==> src/rtl/sim_run_controller_if.sv <==
// Handshake bundle between the run controller and the CPU test system:
// trap/done flow in, reset control and the verdict flow out.
interface sim_run_controller_if #(
  parameter int NTRAPS = 1,
  parameter int CNT_W  = 32
);
  localparam int TID_W = (NTRAPS > 1) ? $clog2(NTRAPS) : 1;

  logic [NTRAPS-1:0] trap;
  logic              done;
  logic              cpu_reset;
  logic              running;
  logic              finished;
  logic [1:0]        status;
  logic [TID_W-1:0]  trap_id;
  logic [CNT_W-1:0]  cycle_count;

  modport master (
    output trap, done,
    input  cpu_reset, running, finished, status, trap_id, cycle_count
  );

  modport slave (
    input  trap, done,
    output cpu_reset, running, finished, status, trap_id, cycle_count
  );
endinterface

==> src/rtl/sim_run_controller.sv <==
// Run controller: sequences CPU reset, counts run cycles, watches traps/done,
// enforces a timeout and latches a sticky pass/trap/timeout verdict.
module sim_run_controller #(
  parameter int RESET_CYCLES   = 2,
  parameter int TIMEOUT_CYCLES = 38,
  parameter int DRAIN_CYCLES   = 1,
  parameter int NTRAPS         = 1,
  parameter int CNT_W          = 32
) (
  input  logic                 clk,
  input  logic                 reset,
  sim_run_controller_if.slave  bus
);

  localparam int TID_W = (NTRAPS > 1) ? $clog2(NTRAPS) : 1;

  localparam logic [1:0] HOLD  = 2'd0;
  localparam logic [1:0] RUN   = 2'd1;
  localparam logic [1:0] DRAIN = 2'd2;
  localparam logic [1:0] FINAL = 2'd3;

  localparam logic [1:0] STATUS_NONE    = 2'd0;
  localparam logic [1:0] STATUS_PASS    = 2'd1;
  localparam logic [1:0] STATUS_TRAP    = 2'd2;
  localparam logic [1:0] STATUS_TIMEOUT = 2'd3;

  localparam logic [31:0] HOLD_LAST  = (RESET_CYCLES > 0) ? 32'(RESET_CYCLES - 1) : '0;
  localparam logic [31:0] DRAIN_LAST = (DRAIN_CYCLES > 0) ? 32'(DRAIN_CYCLES - 1) : '0;
  localparam logic [CNT_W-1:0] TIMEOUT_LAST =
    (TIMEOUT_CYCLES > 0) ? CNT_W'(TIMEOUT_CYCLES - 1) : '0;
  localparam bit TIMEOUT_EN = (TIMEOUT_CYCLES != 0);
  localparam bit DRAIN_EN   = (DRAIN_CYCLES != 0);

  logic [1:0]        state;
  logic [1:0]        state_nx;
  logic [31:0]       hold_cnt;
  logic [31:0]       hold_nx;
  logic [31:0]       drain_cnt;
  logic [31:0]       drain_nx;
  logic [NTRAPS-1:0] trap_q;
  logic [NTRAPS-1:0] trap_edge;
  logic              edge_any;
  logic [TID_W-1:0]  edge_id;
  logic              edge_found;

  logic              cpu_reset_q;
  logic              running_q;
  logic              finished_q;
  logic [1:0]        status_q;
  logic [1:0]        status_nx;
  logic [TID_W-1:0]  trap_id_q;
  logic [TID_W-1:0]  trap_id_nx;
  logic [CNT_W-1:0]  cycle_count_q;
  logic [CNT_W-1:0]  cycle_count_nx;
  logic              count_en;

  // Only rising trap edges count; a level already high out of HOLD is ignored.
  assign trap_edge = bus.trap & ~trap_q;
  assign edge_any  = |trap_edge;

  always_comb begin
    edge_id    = '0;
    edge_found = 1'b0;
    for (int unsigned i = 0; i < NTRAPS; i++) begin
      if (trap_edge[i] && !edge_found) begin
        edge_found = 1'b1;
        edge_id    = TID_W'(i);
      end
    end
  end

  always_comb begin
    state_nx   = state;
    hold_nx    = hold_cnt;
    drain_nx   = drain_cnt;
    status_nx  = status_q;
    trap_id_nx = trap_id_q;
    case (state)
      HOLD: begin
        if (hold_cnt == HOLD_LAST) begin
          state_nx = RUN;
          hold_nx  = '0;
        end else begin
          hold_nx = hold_cnt + 32'd1;
        end
      end
      RUN: begin
        if (edge_any) begin
          status_nx  = STATUS_TRAP;
          trap_id_nx = edge_id;
          state_nx   = DRAIN_EN ? DRAIN : FINAL;
          drain_nx   = '0;
        end else if (bus.done) begin
          status_nx = STATUS_PASS;
          state_nx  = FINAL;
        end else if (TIMEOUT_EN && (cycle_count_q == TIMEOUT_LAST)) begin
          status_nx = STATUS_TIMEOUT;
          state_nx  = FINAL;
        end
      end
      DRAIN: begin
        if (drain_cnt == DRAIN_LAST) begin
          state_nx = FINAL;
        end else begin
          drain_nx = drain_cnt + 32'd1;
        end
      end
      default: begin
      end
    endcase
  end

  // The edge that leaves RUN/DRAIN for FINAL does not count, so a timeout
  // freezes at TIMEOUT_CYCLES-1 and a done pulse freezes at its own cycle.
  always_comb begin
    count_en = ((state == RUN) || (state == DRAIN)) &&
               ((state_nx == RUN) || (state_nx == DRAIN));
    cycle_count_nx = cycle_count_q;
    if (count_en && (cycle_count_q != '1)) begin
      cycle_count_nx = cycle_count_q + CNT_W'(1);
    end
  end

  always_ff @(posedge clk) begin
    if (reset) begin
      state         <= HOLD;
      hold_cnt      <= '0;
      drain_cnt     <= '0;
      trap_q        <= '0;
      cpu_reset_q   <= 1'b1;
      running_q     <= 1'b0;
      finished_q    <= 1'b0;
      status_q      <= STATUS_NONE;
      trap_id_q     <= '0;
      cycle_count_q <= '0;
    end else begin
      state         <= state_nx;
      hold_cnt      <= hold_nx;
      drain_cnt     <= drain_nx;
      trap_q        <= bus.trap;
      cpu_reset_q   <= (state_nx == HOLD) || (state_nx == FINAL);
      running_q     <= (state_nx == RUN) || (state_nx == DRAIN);
      finished_q    <= (state_nx == FINAL);
      status_q      <= status_nx;
      trap_id_q     <= trap_id_nx;
      cycle_count_q <= cycle_count_nx;
    end
  end

  assign bus.cpu_reset   = cpu_reset_q;
  assign bus.running     = running_q;
  assign bus.finished    = finished_q;
  assign bus.status      = status_q;
  assign bus.trap_id     = trap_id_q;
  assign bus.cycle_count = cycle_count_q;

endmodule

==> src/flat_wrapper.sv <==
// flat-port wrapper written by rule: the top's interface ports become plain ports
module sim_run_controller_flat 
#(
  parameter int RESET_CYCLES   = 2,
  parameter int TIMEOUT_CYCLES = 38,
  parameter int DRAIN_CYCLES   = 1,
  parameter int NTRAPS         = 1,
  parameter int CNT_W          = 32
)
  (clk, reset, bus_trap, bus_done, bus_cpu_reset, bus_running, bus_finished, bus_status, bus_trap_id, bus_cycle_count);
  sim_run_controller_if #(.NTRAPS(NTRAPS), .CNT_W(CNT_W)) bus_i ();
  input  logic clk;
  input  logic reset;
  input wire logic [$bits(bus_i.trap)-1:0] bus_trap;
  input wire logic [$bits(bus_i.done)-1:0] bus_done;
  output wire logic [$bits(bus_i.cpu_reset)-1:0] bus_cpu_reset;
  output wire logic [$bits(bus_i.running)-1:0] bus_running;
  output wire logic [$bits(bus_i.finished)-1:0] bus_finished;
  output wire logic [$bits(bus_i.status)-1:0] bus_status;
  output wire logic [$bits(bus_i.trap_id)-1:0] bus_trap_id;
  output wire logic [$bits(bus_i.cycle_count)-1:0] bus_cycle_count;
  assign bus_i.trap = bus_trap;
  assign bus_i.done = bus_done;
  assign bus_cpu_reset = bus_i.cpu_reset;
  assign bus_running = bus_i.running;
  assign bus_finished = bus_i.finished;
  assign bus_status = bus_i.status;
  assign bus_trap_id = bus_i.trap_id;
  assign bus_cycle_count = bus_i.cycle_count;
  sim_run_controller #(.RESET_CYCLES(RESET_CYCLES), .TIMEOUT_CYCLES(TIMEOUT_CYCLES), .DRAIN_CYCLES(DRAIN_CYCLES), .NTRAPS(NTRAPS), .CNT_W(CNT_W)) u_core (.clk(clk), .reset(reset), .bus(bus_i));
endmodule
==> config.mk <==
export PLATFORM = ihp-sg13g2
export DESIGN_NAME = sim_run_controller_flat
export DESIGN_NICKNAME = d
export VERILOG_FILES = /design/src/rtl/sim_run_controller_if.sv /design/src/rtl/sim_run_controller.sv /design/src/flat_wrapper.sv
export SDC_FILE = /design/constraint.sdc
export NUM_CORES = 1
export LEC_CHECK = 0
export ABC_CLOCK_PERIOD_IN_PS = 4460
export CORE_MARGIN = 22
export CORE_UTILIZATION = 45
export CTS_CLUSTER_SIZE = 4
export DETAILED_ROUTE_END_ITERATION = 8
export DONT_BUFFER_PORTS = 1
export SLEW_MARGIN = 40
export SYNTH_ARGS = -nofsm -noshare
export SYNTH_HDL_FRONTEND = slang
export SYNTH_SLANG_ARGS = --single-unit
==> constraint.sdc <==
create_clock -name clk -period 4.46 [get_ports clk]
set_input_delay 0.446 -clock clk [delete_from_list [all_inputs] [get_ports clk]]
set_output_delay 0.446 -clock clk [all_outputs]
set_load 0.05 [all_outputs]
==> flow_summary_export.csv, run 1 <==
group,metric,value,unit
logic_synthesis,synthCells,650,
run,maxCapViolations,0,
floorplanning,initial_core_util,45.3,%
global_routing,grt_antenna_before_repair,0,
floorplanning,dieArea,0.0384,mm2
detailed_routing,wl_per_cell,23.2,um
worst_setup_path,crit_required,4.63,ns
placement,port_buffers,0,
worst_setup_path,worst_ep_arrival_time,2.32,ns
logic_synthesis,synth.ff_latch_count,104,
worst_setup_path,r2r_cells,9,
detailed_routing,drtPass1Iterations,4,
final_layout,syn_to_final_growth,13.1,%
worst_setup_path,path_cells,"nor4_1 -> nand4_1 -> or3_1 -> a221oi_1 -> buf_1 -> buf_1 -> nor4_1 -> xnor2_1 -> nor2_1",
final_layout,antenna_cells,0,
timing,timing.final.crit_share,48.1,%
final_layout,fill_cells,1279,
detailed_routing,antenna_left,0,
global_routing,grt_usage,6.28,%
final_layout,drive_gt1_share,2.64,%
worst_setup_path,path_class,"flop to flop",
logic_synthesis,synth-main-ff-cell,"dfrbpq_1",
pwr,leakagePower,753,nW
global_routing,grt_pass1_wl,28300,um
timing,tns,0,ns
clocking,cts_buffers,17,
floorplanning,die_w,196,um
placement,gp_congestion,0.535,
logic_synthesis,synth_area,0.0104,mm2
final_layout,fin_nets,755,
timing,relSlewSlack,83.8,%
final_layout,finalNonFillerCells,757,
floorplanning,fp.dieH,196,um
detailed_routing,vias_per_cell,6.09,
worst_setup_path,rr_endpoint,"u_core.bus.cycle_count[17]",
placement,hpwl,13000,um
clocking,clk_pin_slew,0.03,ns
placement,placed_cells,732,
worst_setup_path,slowest_stage,"dfrbpq_1",
worst_setup_path,r2r_slack,2.31,ns
clocking,cts_tree,"built",
timing,clock_skew,0.00445,ns
global_routing,grt_pass1_vias,4564,
outcome,status,"finished, violations left",
timing,period_minus_slack,2.15,ns
floorplanning,num_rows,40,
detailed_routing,drtIter0Drc,310,
outcome,violations,"max-fanout violations",
logic_synthesis,avgSynthCellArea,16.0,um2
worst_setup_path,r2r_start,"u_core.bus.cycle_count[22]",
clocking,cts-resized-gates,0,
worst_setup_path,slowest_delay,0.36,ns
worst_setup_path,critPathCaptureType,"flop",
timing,drv_fanout,1,
logic_synthesis,seq_area_frac_synth,49.0,%
worst_setup_path,worstSetupStartpoint,"u_core.bus.cycle_count[22]",
clocking,clk_latency,0.30,ns
worst_setup_path,startpoint_type,"flop",
worst_setup_path,crit_end,"u_core.bus.cycle_count[17]",
logic_synthesis,yosys_warnings,1,
floorplanning,nWellTaps,0,
detailed_routing,vias,4610,
timing,drv_slew,0,
floorplanning,io_pins,42,
detailed_routing,finalWirelength,17600,um
detailed_routing,drc,0,
floorplanning,core_area,0.0229,mm2
timing,hold_violations,0,
timing,timing.fmax,466,MHz
clocking,cts_root_buf,"buf_8",
clocking,clock_path_buffers,2,
worst_setup_path,critical_path.max_fanout,8,
clocking,htreeDepth,4,
pwr,cellPowerDensity,207,mW/mm2
timing,finalSetupViolCount,0,
clocking,ctsHoldBuffers,0,
clocking,post-cts-setup-buffers,0,
timing,tightestPinTransition,0.407,ns
global_routing,grt_max_degree,93,
logic_synthesis,yosysUniqueCellTypes,34,
clocking,clock-sinks,104,
timing,grt_setup_unrepaired,"false",
hold_path,hold_class,"input port to flop",
global_routing,grt_remaining_overflow,0,
pwr,ir_drop,5.80,mV
critical path: cells and delay by family (launching register included):
kind	cells	cell delay, ns
XOR/XNOR	1	0.11
AO/OA/AOI/OAI	1	0.32
AND/OR/NAND/NOR	5	0.82
buffers and inverters	2	0.41
flip-flops	1	0.36
layout make-up:
class / instances / area (um2) / area share [%]
Inverter: 36 / 196 / 1.67
Sequential cell: 104 / 5090 / 43.4
Clock inverter: 8 / 43.5 / 0.371
Multi-Input combinational cell: 469 / 4770 / 40.6
Timing Repair Buffer: 18 / 131 / 1.11
Clock buffer: 17 / 749 / 6.38
Tie cell: 105 / 762 / 6.49
cell usage after synthesis (11+ instances only):
library cell,number,area [um2]
inv_1,36,196
dfrbpq_1,104,5090
and4_1,11,160
nand4_1,25,272
xor2_1,11,160
nand2_1,30,218
o21ai_1,11,99.8
nor3_1,35,318
nor2b_1,19,172
and2_1,16,145
nor4_1,34,370
buf_1,36,261
mux2_1,11,200
a21oi_1,32,290
xnor2_1,51,740
nor2_1,102,740
nand3_1,34,308
metal layers:
layer	track usage [%]	vias up	wire, um
Metal1	-	2420	-
Metal2	16.2	2047	9120
Metal3	9.41	141	7520
Metal4	0.348	2	920
Metal5	0	-	1
cell families (layout without fill, tap and decap cells):
kind of cell / count (synthesis) / count (layout) / share of synthesized area, %
mux: 11 / 11 / 1.92
other cells: 2 / 105 / 0.140
simple gates: 343 / 343 / 30.3
compound gates: 53 / 53 / 5.03
flops: 104 / 104 / 49.0
buf+inv: 75 / 79 / 4.86
xor+xnor: 62 / 62 / 8.66
registers in the layout (all words and copies together), names as in the netlist:
name and flops:
u_core.bus.cpu_reset 1, u_core.bus.finished 1, u_core.bus.running 1, u_core.drain_cnt 32, u_core.trap_q 1, u_core.bus.status 2, u_core.bus.cycle_count 32, u_core.hold_cnt 32
u_core.state 2
how the worst min path moves through the flow:
stage,start,to,slack (ns),depth (start not counted)
final,reset,u_core.hold_cnt[9],0.22,1
after global routing,bus_trap,u_core.trap_q,0.21,1
after CTS,bus_trap,u_core.trap_q,0.22,1
after detailed placement,u_core.drain_cnt[29],u_core.drain_cnt[29],0.30,1
after global placement,u_core.drain_cnt[29],u_core.drain_cnt[29],0.29,1
after floorplan,u_core.drain_cnt[29],u_core.drain_cnt[29],0.27,1
cells in the final DEF (no fill, tap or decap), types with 5 or more instances in the layout:
master / Yosys / layout
a21o_1: 5 / 5
nand4_1: 25 / 25
or4_1: 8 / 8
nor2b_1: 19 / 19
mux2_1: 11 / 11
dfrbpq_1: 104 / 104
xnor2_1: 51 / 51
nand3_1: 34 / 34
o21ai_1: 11 / 11
and3_1: 5 / 5
inv_1: 36 / 44
nand2b_1: 9 / 9
nor3_1: 35 / 35
buf_1: 36 / 18
buf_16: 0 / 16
nand2_1: 30 / 30
nor2_1: 102 / 102
xor2_1: 11 / 11
nor4_1: 34 / 34
a21oi_1: 32 / 32
and2_1: 16 / 16
and4_1: 11 / 11
tiehi: 1 / 104
metrics by stage:
step                      cell area, um2  setup slack [ns]  util [%]  total power [mW]  hold slack [ns]
final                              11800              2.31      51.2              2.44            0.219
after global routing               11800              2.22      51.2              2.52            0.207
after CTS                          11800              2.34      51.2              2.45            0.215
after detailed placement           11000              2.37      47.8              1.64            0.299
after global placement             11000              2.46      47.8              1.63            0.290
after floorplan                    11100              2.76         -              1.57            0.272
where the power goes:
part / internal (mW) / total, mW / switching [mW]
Sequential: 1.32 / 1.38 / 0.0619
Clock: 0.542 / 0.812 / 0.269
Combinational: 0.0781 / 0.248 / 0.169
(Power assumes the default switching activity.)
==> run 2, diff against run 1 <==
- ABC_CLOCK_PERIOD_IN_PS: 4460 -> 2060
- clock period: 4.46 -> 2.06 ns (I/O delays scaled with it)
==> run 2 against run 1 <==
  * The flow finishes with violations (negative hold slack, max-fanout violations)
  * Die area did not move
  * Worst setup slack got worse by 2.1 ns
  * Global-route usage is 0.13 points higher
  * Sequential cell count stayed put
  * Via count grew 3.7%
==> flow_summary_export.csv, run 2 (synthesis results as in run 1) <==
group,metric,value,unit
floorplanning,fp.dieH,196,um
detailed_routing,drtIter0Drc,278,
timing,relSlewSlack,80.2,%
final_layout,antenna_cells,0,
detailed_routing,metal2Wirelength,9300,um
clocking,clk_pin_slew,0.03,ns
detailed_routing,wl_per_cell,22.4,um
floorplanning,nWellTaps,0,
timing,hold_slack,-0.0171,ns
worst_setup_path,critical_path.max_fanout,8,
global_routing,grt_pass1_vias,4764,
worst_setup_path,r2r_start,"u_core.bus.cycle_count[1]",
detailed_routing,drtPass1Iterations,5,
global_routing,grt_antenna_before_repair,0,
floorplanning,die_w,196,um
clocking,cts_root_buf,"buf_8",
global_routing,grt_remaining_overflow,0,
global_routing,grt_usage,6.41,%
detailed_routing,finalWirelength,18000,um
pwr,cellPowerDensity,439,mW/mm2
clocking,clock_path_buffers,2,
run,maxCapViolations,0,
pwr,leakagePower,727,nW
worst_setup_path,slowest_delay,0.41,ns
final_layout,fin_util,52.8,%
final_layout,regArea,0.00509,mm2
worst_setup_path,crit_top_cell,"nor3_1",
hold_path,hold_depth,1,
timing,drv_slew,0,
hold_path,hold_class,"input port to flop",
detailed_routing,antenna_left,0,
detailed_routing,drc,0,
worst_setup_path,worst-path-buf-inv,1,
floorplanning,io_pins,42,
timing,timing.final.crit_share,91.8,%
timing,finalSetupViolCount,0,
final_layout,fill_cells,1300,
placement,hpwl,13500,um
timing,period_minus_slack,1.89,ns
floorplanning,initial_core_util,45.3,%
outcome,violations,"negative hold slack, max-fanout violations",
final_layout,layout_common_cells,"dfrbpq_1, tiehi, nor2_1, buf_1, xnor2_1",
worst_setup_path,critPathCaptureType,"flop",
detailed_routing,vias,4781,
clocking,cts_tree,"built",
floorplanning,core_area,0.0229,mm2
placement,gp_congestion,0.529,
timing,tns,0,ns
worst_setup_path,startpoint_type,"flop",
hold_path,hp-start,"reset",
global_routing,grt_pass1_wl,29100,um
clocking,post-cts-setup-buffers,0,
placement,dpl-instance-area,0.0113,mm2
hold_path,hold_end,"u_core.drain_cnt[0]",
final_layout,final_cell_area,0.0121,mm2
clocking,htreeDepth,4,
worst_setup_path,path_class,"flop to flop",
detailed_routing,route.metal4.wl,571,um
worst_setup_path,crit_required,2.22,ns
final_layout,syn_to_final_growth,16.5,%
placement,place_worst_setup_slack,0.187,ns
worst_setup_path,worst_ep_arrival_time,2.06,ns
final_layout,drive_gt1_share,2.87,%
outcome,status,"finished, violations left",
final_layout,multiInputGateArea,0.00477,mm2
clocking,clk_latency,0.30,ns
floorplanning,dieArea,0.0384,mm2
placement,port_buffers,0,
timing,timing.fmax,529,MHz
final_layout,fin_nets,800,
pwr,ir_drop,9.37,mV
worst_setup_path,r2r_slack,0.17,ns
detailed_routing,vias_per_cell,5.96,
timing,layout_setup_ws,0.169,ns
detailed_routing,top_layer,"Metal4",
worst_setup_path,path_cells,"and4_1 -> nand4_1 -> nor3_1 -> nand2_1 -> nor3_1 -> buf_1 -> nand3_1 -> a21oi_1",
timing,clock_skew,0.0105,ns
worst_setup_path,slowest_stage,"nor3_1",
worst_setup_path,r2r_cells,8,
timing,tightestPinTransition,0.497,ns
timing,grt_setup_unrepaired,"false",
worst_setup_path,rr_endpoint,"u_core.bus.cycle_count[23]",
clocking,clock-sinks,104,
clocking,cts_buffers,17,
timing,drv_fanout,1,
floorplanning,num_rows,40,
timing,hold_violations,9,
clocking,cts-resized-gates,0,
worst_setup_path,cp_top_family,"simple AND/OR/NAND/NOR gates",
detailed_routing,dr_wl_metal3,8120,um
global_routing,grt_max_degree,93,
-- run 2: worst max path at each step --
stage	from	to	slack, ns	cells after the start
floorplan	u_core.bus.cycle_count[0]	u_core.bus.cycle_count[13]	0.36	10
global placement	u_core.bus.cycle_count[1]	u_core.bus.cycle_count[23]	0.25	8
global route	u_core.bus.cycle_count[2]	u_core.bus.cycle_count[23]	0.01	8
detailed placement	u_core.bus.cycle_count[2]	u_core.bus.cycle_count[23]	0.19	8
finish	u_core.bus.cycle_count[1]	u_core.bus.cycle_count[23]	0.17	8
CTS	u_core.bus.cycle_count[2]	u_core.bus.cycle_count[23]	0.18	8
-- run 2: per-layer routing --
| layer | vias to the layer above | global-route usage [%] |
|---|---|---|
| Metal5 | - | 0 |
| Metal4 | 0 | 0.104 |
| Metal3 | 115 | 10.3 |
| Metal2 | 2160 | 15.9 |
| Metal1 | 2506 | - |
-- run 2: area by class of cell --
| type | count | area share [%] |
|---|---|---|
| Multi-Input combinational cell | 469 | 39.5 |
| Sequential cell | 104 | 42.1 |
| Clock inverter | 8 | 0.360 |
| Timing Repair Buffer | 63 | 3.97 |
| Clock buffer | 17 | 6.19 |
| Tie cell | 105 | 6.30 |
| Inverter | 36 | 1.62 |
-- run 2: where the power goes --
| part | internal, mW | switching (mW) | total [mW] |
|---|---|---|---|
| Sequential | 2.85 | 0.104 | 2.95 |
| Clock | 1.17 | 0.594 | 1.77 |
| Combinational | 0.188 | 0.403 | 0.592 |
| Total | 4.21 | 1.10 | 5.31 |
-- run 2: metrics by stage --
step | total power [mW] | hold WS [ns] | instances
after floorplan | 3.41 | 0.272 | 753
after global placement | 3.56 | 0.286 | 775
after detailed placement | 3.57 | 0.303 | 775
after CTS | 5.36 | 0.0403 | 802
after global routing | 5.51 | 0.0110 | 802
final | 5.31 | -0.0171 | 802
-- run 2: what timing repair did --
item	in CTS	in global routing
endpoints found under the hold margin	2	0
hold buffers	2	0
endpoints found under the setup margin	0	0
==> run 3, diff against run 2 <==
- CELL_PAD_IN_SITES_DETAIL_PLACEMENT: not set -> 0
- CELL_PAD_IN_SITES_GLOBAL_PLACEMENT: not set -> 1
- PLACE_DENSITY_LB_ADDON: not set -> 0.1
==> run 3 against run 2 <==
  * The flow finishes with violations (max-fanout violations)
  * Worst setup slack got worse by 0.051 ns
  * Utilization increased by 0.55 points
  * Sequential share of layout area decreased by 0.43 points
  * Sequential power about the same
  * Global-route usage increased by 0.34 points
  * Die area unchanged
  * Non-clock buffer count increased by 11
  * Total power increased by 0.53%
  * First-iteration DRC count decreased by 19%
  * Clock-buffer cell count unchanged
  * Via count decreased by 2.0%
  * Critical path type unchanged
==> flow_summary_export.csv, run 3 (synthesis results as in run 1) <==
group,metric,value,unit
outcome,status,"finished, violations left",
outcome,violations,"max-fanout violations",
hold_path,hold_depth,2,
timing,tns,0,ns
placement,port_buffers,0,
pwr,seq_power_share,55.3,%
worst_setup_path,path_class,"flop to flop",
timing,hold_violations,0,
global_routing,grt_usage,6.75,%
final_layout,finalNonFillerCells,813,
floorplanning,io_pins,42,
clocking,post-cts-setup-buffers,0,
worst_setup_path,crit_required,2.24,ns
timing,hold_slack,0.0592,ns
floorplanning,core_area,0.0229,mm2
floorplanning,num_rows,40,
pwr,cellPowerDensity,437,mW/mm2
timing,layout_setup_ws,0.118,ns
final_layout,fin_nets,811,
global_routing,grt_max_degree,30,
pwr,switchingPower,1.13,mW
hold_path,hold_end,"u_core.bus.cycle_count[29]",
floorplanning,initial_core_util,45.3,%
timing,drv_slew,0,
clocking,htreeDepth,4,
worst_setup_path,worst_ep_arrival_time,2.12,ns
clocking,cts_root_buf,"buf_8",
global_routing,grt_antenna_before_repair,0,
global_routing,grt_pass1_vias,4844,
worst_setup_path,r2r_cells,8,
worst_setup_path,rr_endpoint,"u_core.bus.cycle_count[23]",
detailed_routing,drtPass1Iterations,4,
clocking,clock-sinks,104,
timing,timing.final.crit_share,94.3,%
placement,placed_cells,771,
pwr,leakagePower,716,nW
worst_setup_path,startpoint_type,"flop",
floorplanning,nWellTaps,0,
hold_path,hold_class,"input port to flop",
final_layout,drive_gt1_share,2.83,%
worst_setup_path,critPathCaptureType,"flop",
detailed_routing,finalWirelength,18900,um
global_routing,grt_remaining_overflow,0,
pwr,p_clk_share,33.1,%
floorplanning,fp.dieH,196,um
placement,gp_congestion,0.504,
final_layout,fin_util,53.3,%
worst_setup_path,r2r_start,"u_core.bus.cycle_count[8]",
detailed_routing,antenna_left,0,
detailed_routing,drc,0,
pwr,ir_drop,4.67,mV
pwr,pwr-share-comb,11.5,%
timing,grt_setup_unrepaired,"false",
timing,tightestPinTransition,0.546,ns
pwr,intPower,4.21,mW
placement,place_worst_setup_slack,0.168,ns
timing,drv_fanout,1,
worst_setup_path,r2r_slack,0.12,ns
clocking,cts_buffers,17,
placement,dpl-instance-area,0.0112,mm2
clocking,clk_pin_slew,0.03,ns
clocking,cts_tree,"built",
hold_path,hp-start,"reset",
global_routing,grt_pass1_wl,30500,um
final_layout,antenna_cells,0,
detailed_routing,wl_per_cell,23.3,um
run,maxCapViolations,0,
worst_setup_path,critical_path.max_fanout,8,
final_layout,layout_common_cells,"dfrbpq_1, tiehi, nor2_1, buf_1, xnor2_1",
pwr,switching_share,21.1,%
clocking,clock_path_buffers,2,
final_layout,final_cell_area,0.0122,mm2
detailed_routing,drtIter0Drc,226,
final_layout,syn_to_final_growth,17.7,%
timing,period_minus_slack,1.94,ns
timing,relSlewSlack,78.2,%
floorplanning,dieArea,0.0384,mm2
timing,finalSetupViolCount,0,
timing,timing.fmax,515,MHz
detailed_routing,vias_per_cell,5.76,
floorplanning,die_w,196,um
detailed_routing,vias,4684,
pwr,power,5.34,mW
clocking,clk_latency,0.30,ns
timing,clock_skew,0.00772,ns
placement,hpwl,13200,um
run 3: metal layers:
layer | GRT usage, % | wire [um]
Metal2 | 16.5 | 9770
Metal3 | 11.1 | 8710
Metal5 | 0 | 0
Metal4 | 0.0579 | 438
run 3: worst max-delay path by stage:
stage                            endpoint                      start  slack (ns)
2_1_floorplan  u_core.bus.cycle_count[13]  u_core.bus.cycle_count[0]        0.36
3_3_place_gp   u_core.bus.cycle_count[19]        u_core.drain_cnt[5]        0.19
3_5_place_dp   u_core.bus.cycle_count[17]        u_core.drain_cnt[5]        0.17
4_1_cts        u_core.bus.cycle_count[17]        u_core.drain_cnt[5]        0.14
5_1_grt        u_core.bus.cycle_count[23]  u_core.bus.cycle_count[8]       0.002
6_report       u_core.bus.cycle_count[23]  u_core.bus.cycle_count[8]        0.12
run 3: layout make-up:
class / count / area, um2
Timing Repair Buffer: 74 / 595
Multi-Input combinational cell: 469 / 4780
Clock buffer: 17 / 749
Tie cell: 105 / 762
Sequential cell: 104 / 5090
Clock inverter: 8 / 43.5
Fill cell: 1303 / 10700
Inverter: 36 / 196
run 3: what timing repair did:
item                                    4_1_cts  5_1_grt
hold endpoints to repair                     26        0
endpoints found under the setup margin        0       10
gates resized for setup                       0        2
hold buffers                                  6        0
run 3: power by group through the flow:
stage / registers [mW] / logic [mW] / clock network [mW]
floorplan: 2.97 / 0.438 / 0
global placement: 2.98 / 0.584 / 0
detailed placement: 2.98 / 0.589 / 0
CTS: 2.96 / 0.613 / 1.81
global route: 2.96 / 0.696 / 1.88
finish: 2.96 / 0.615 / 1.77
run 3: critical path, stage by stage (launching register included):
cell	delay [ns]
dfrbpq_1	0.18
buf_1	0.27
nand4_1	0.21
nor3_1	0.20
nand2_1	0.11
nor3_1	0.45
buf_1	0.20
nand3_1	0.10
a21oi_1	0.09
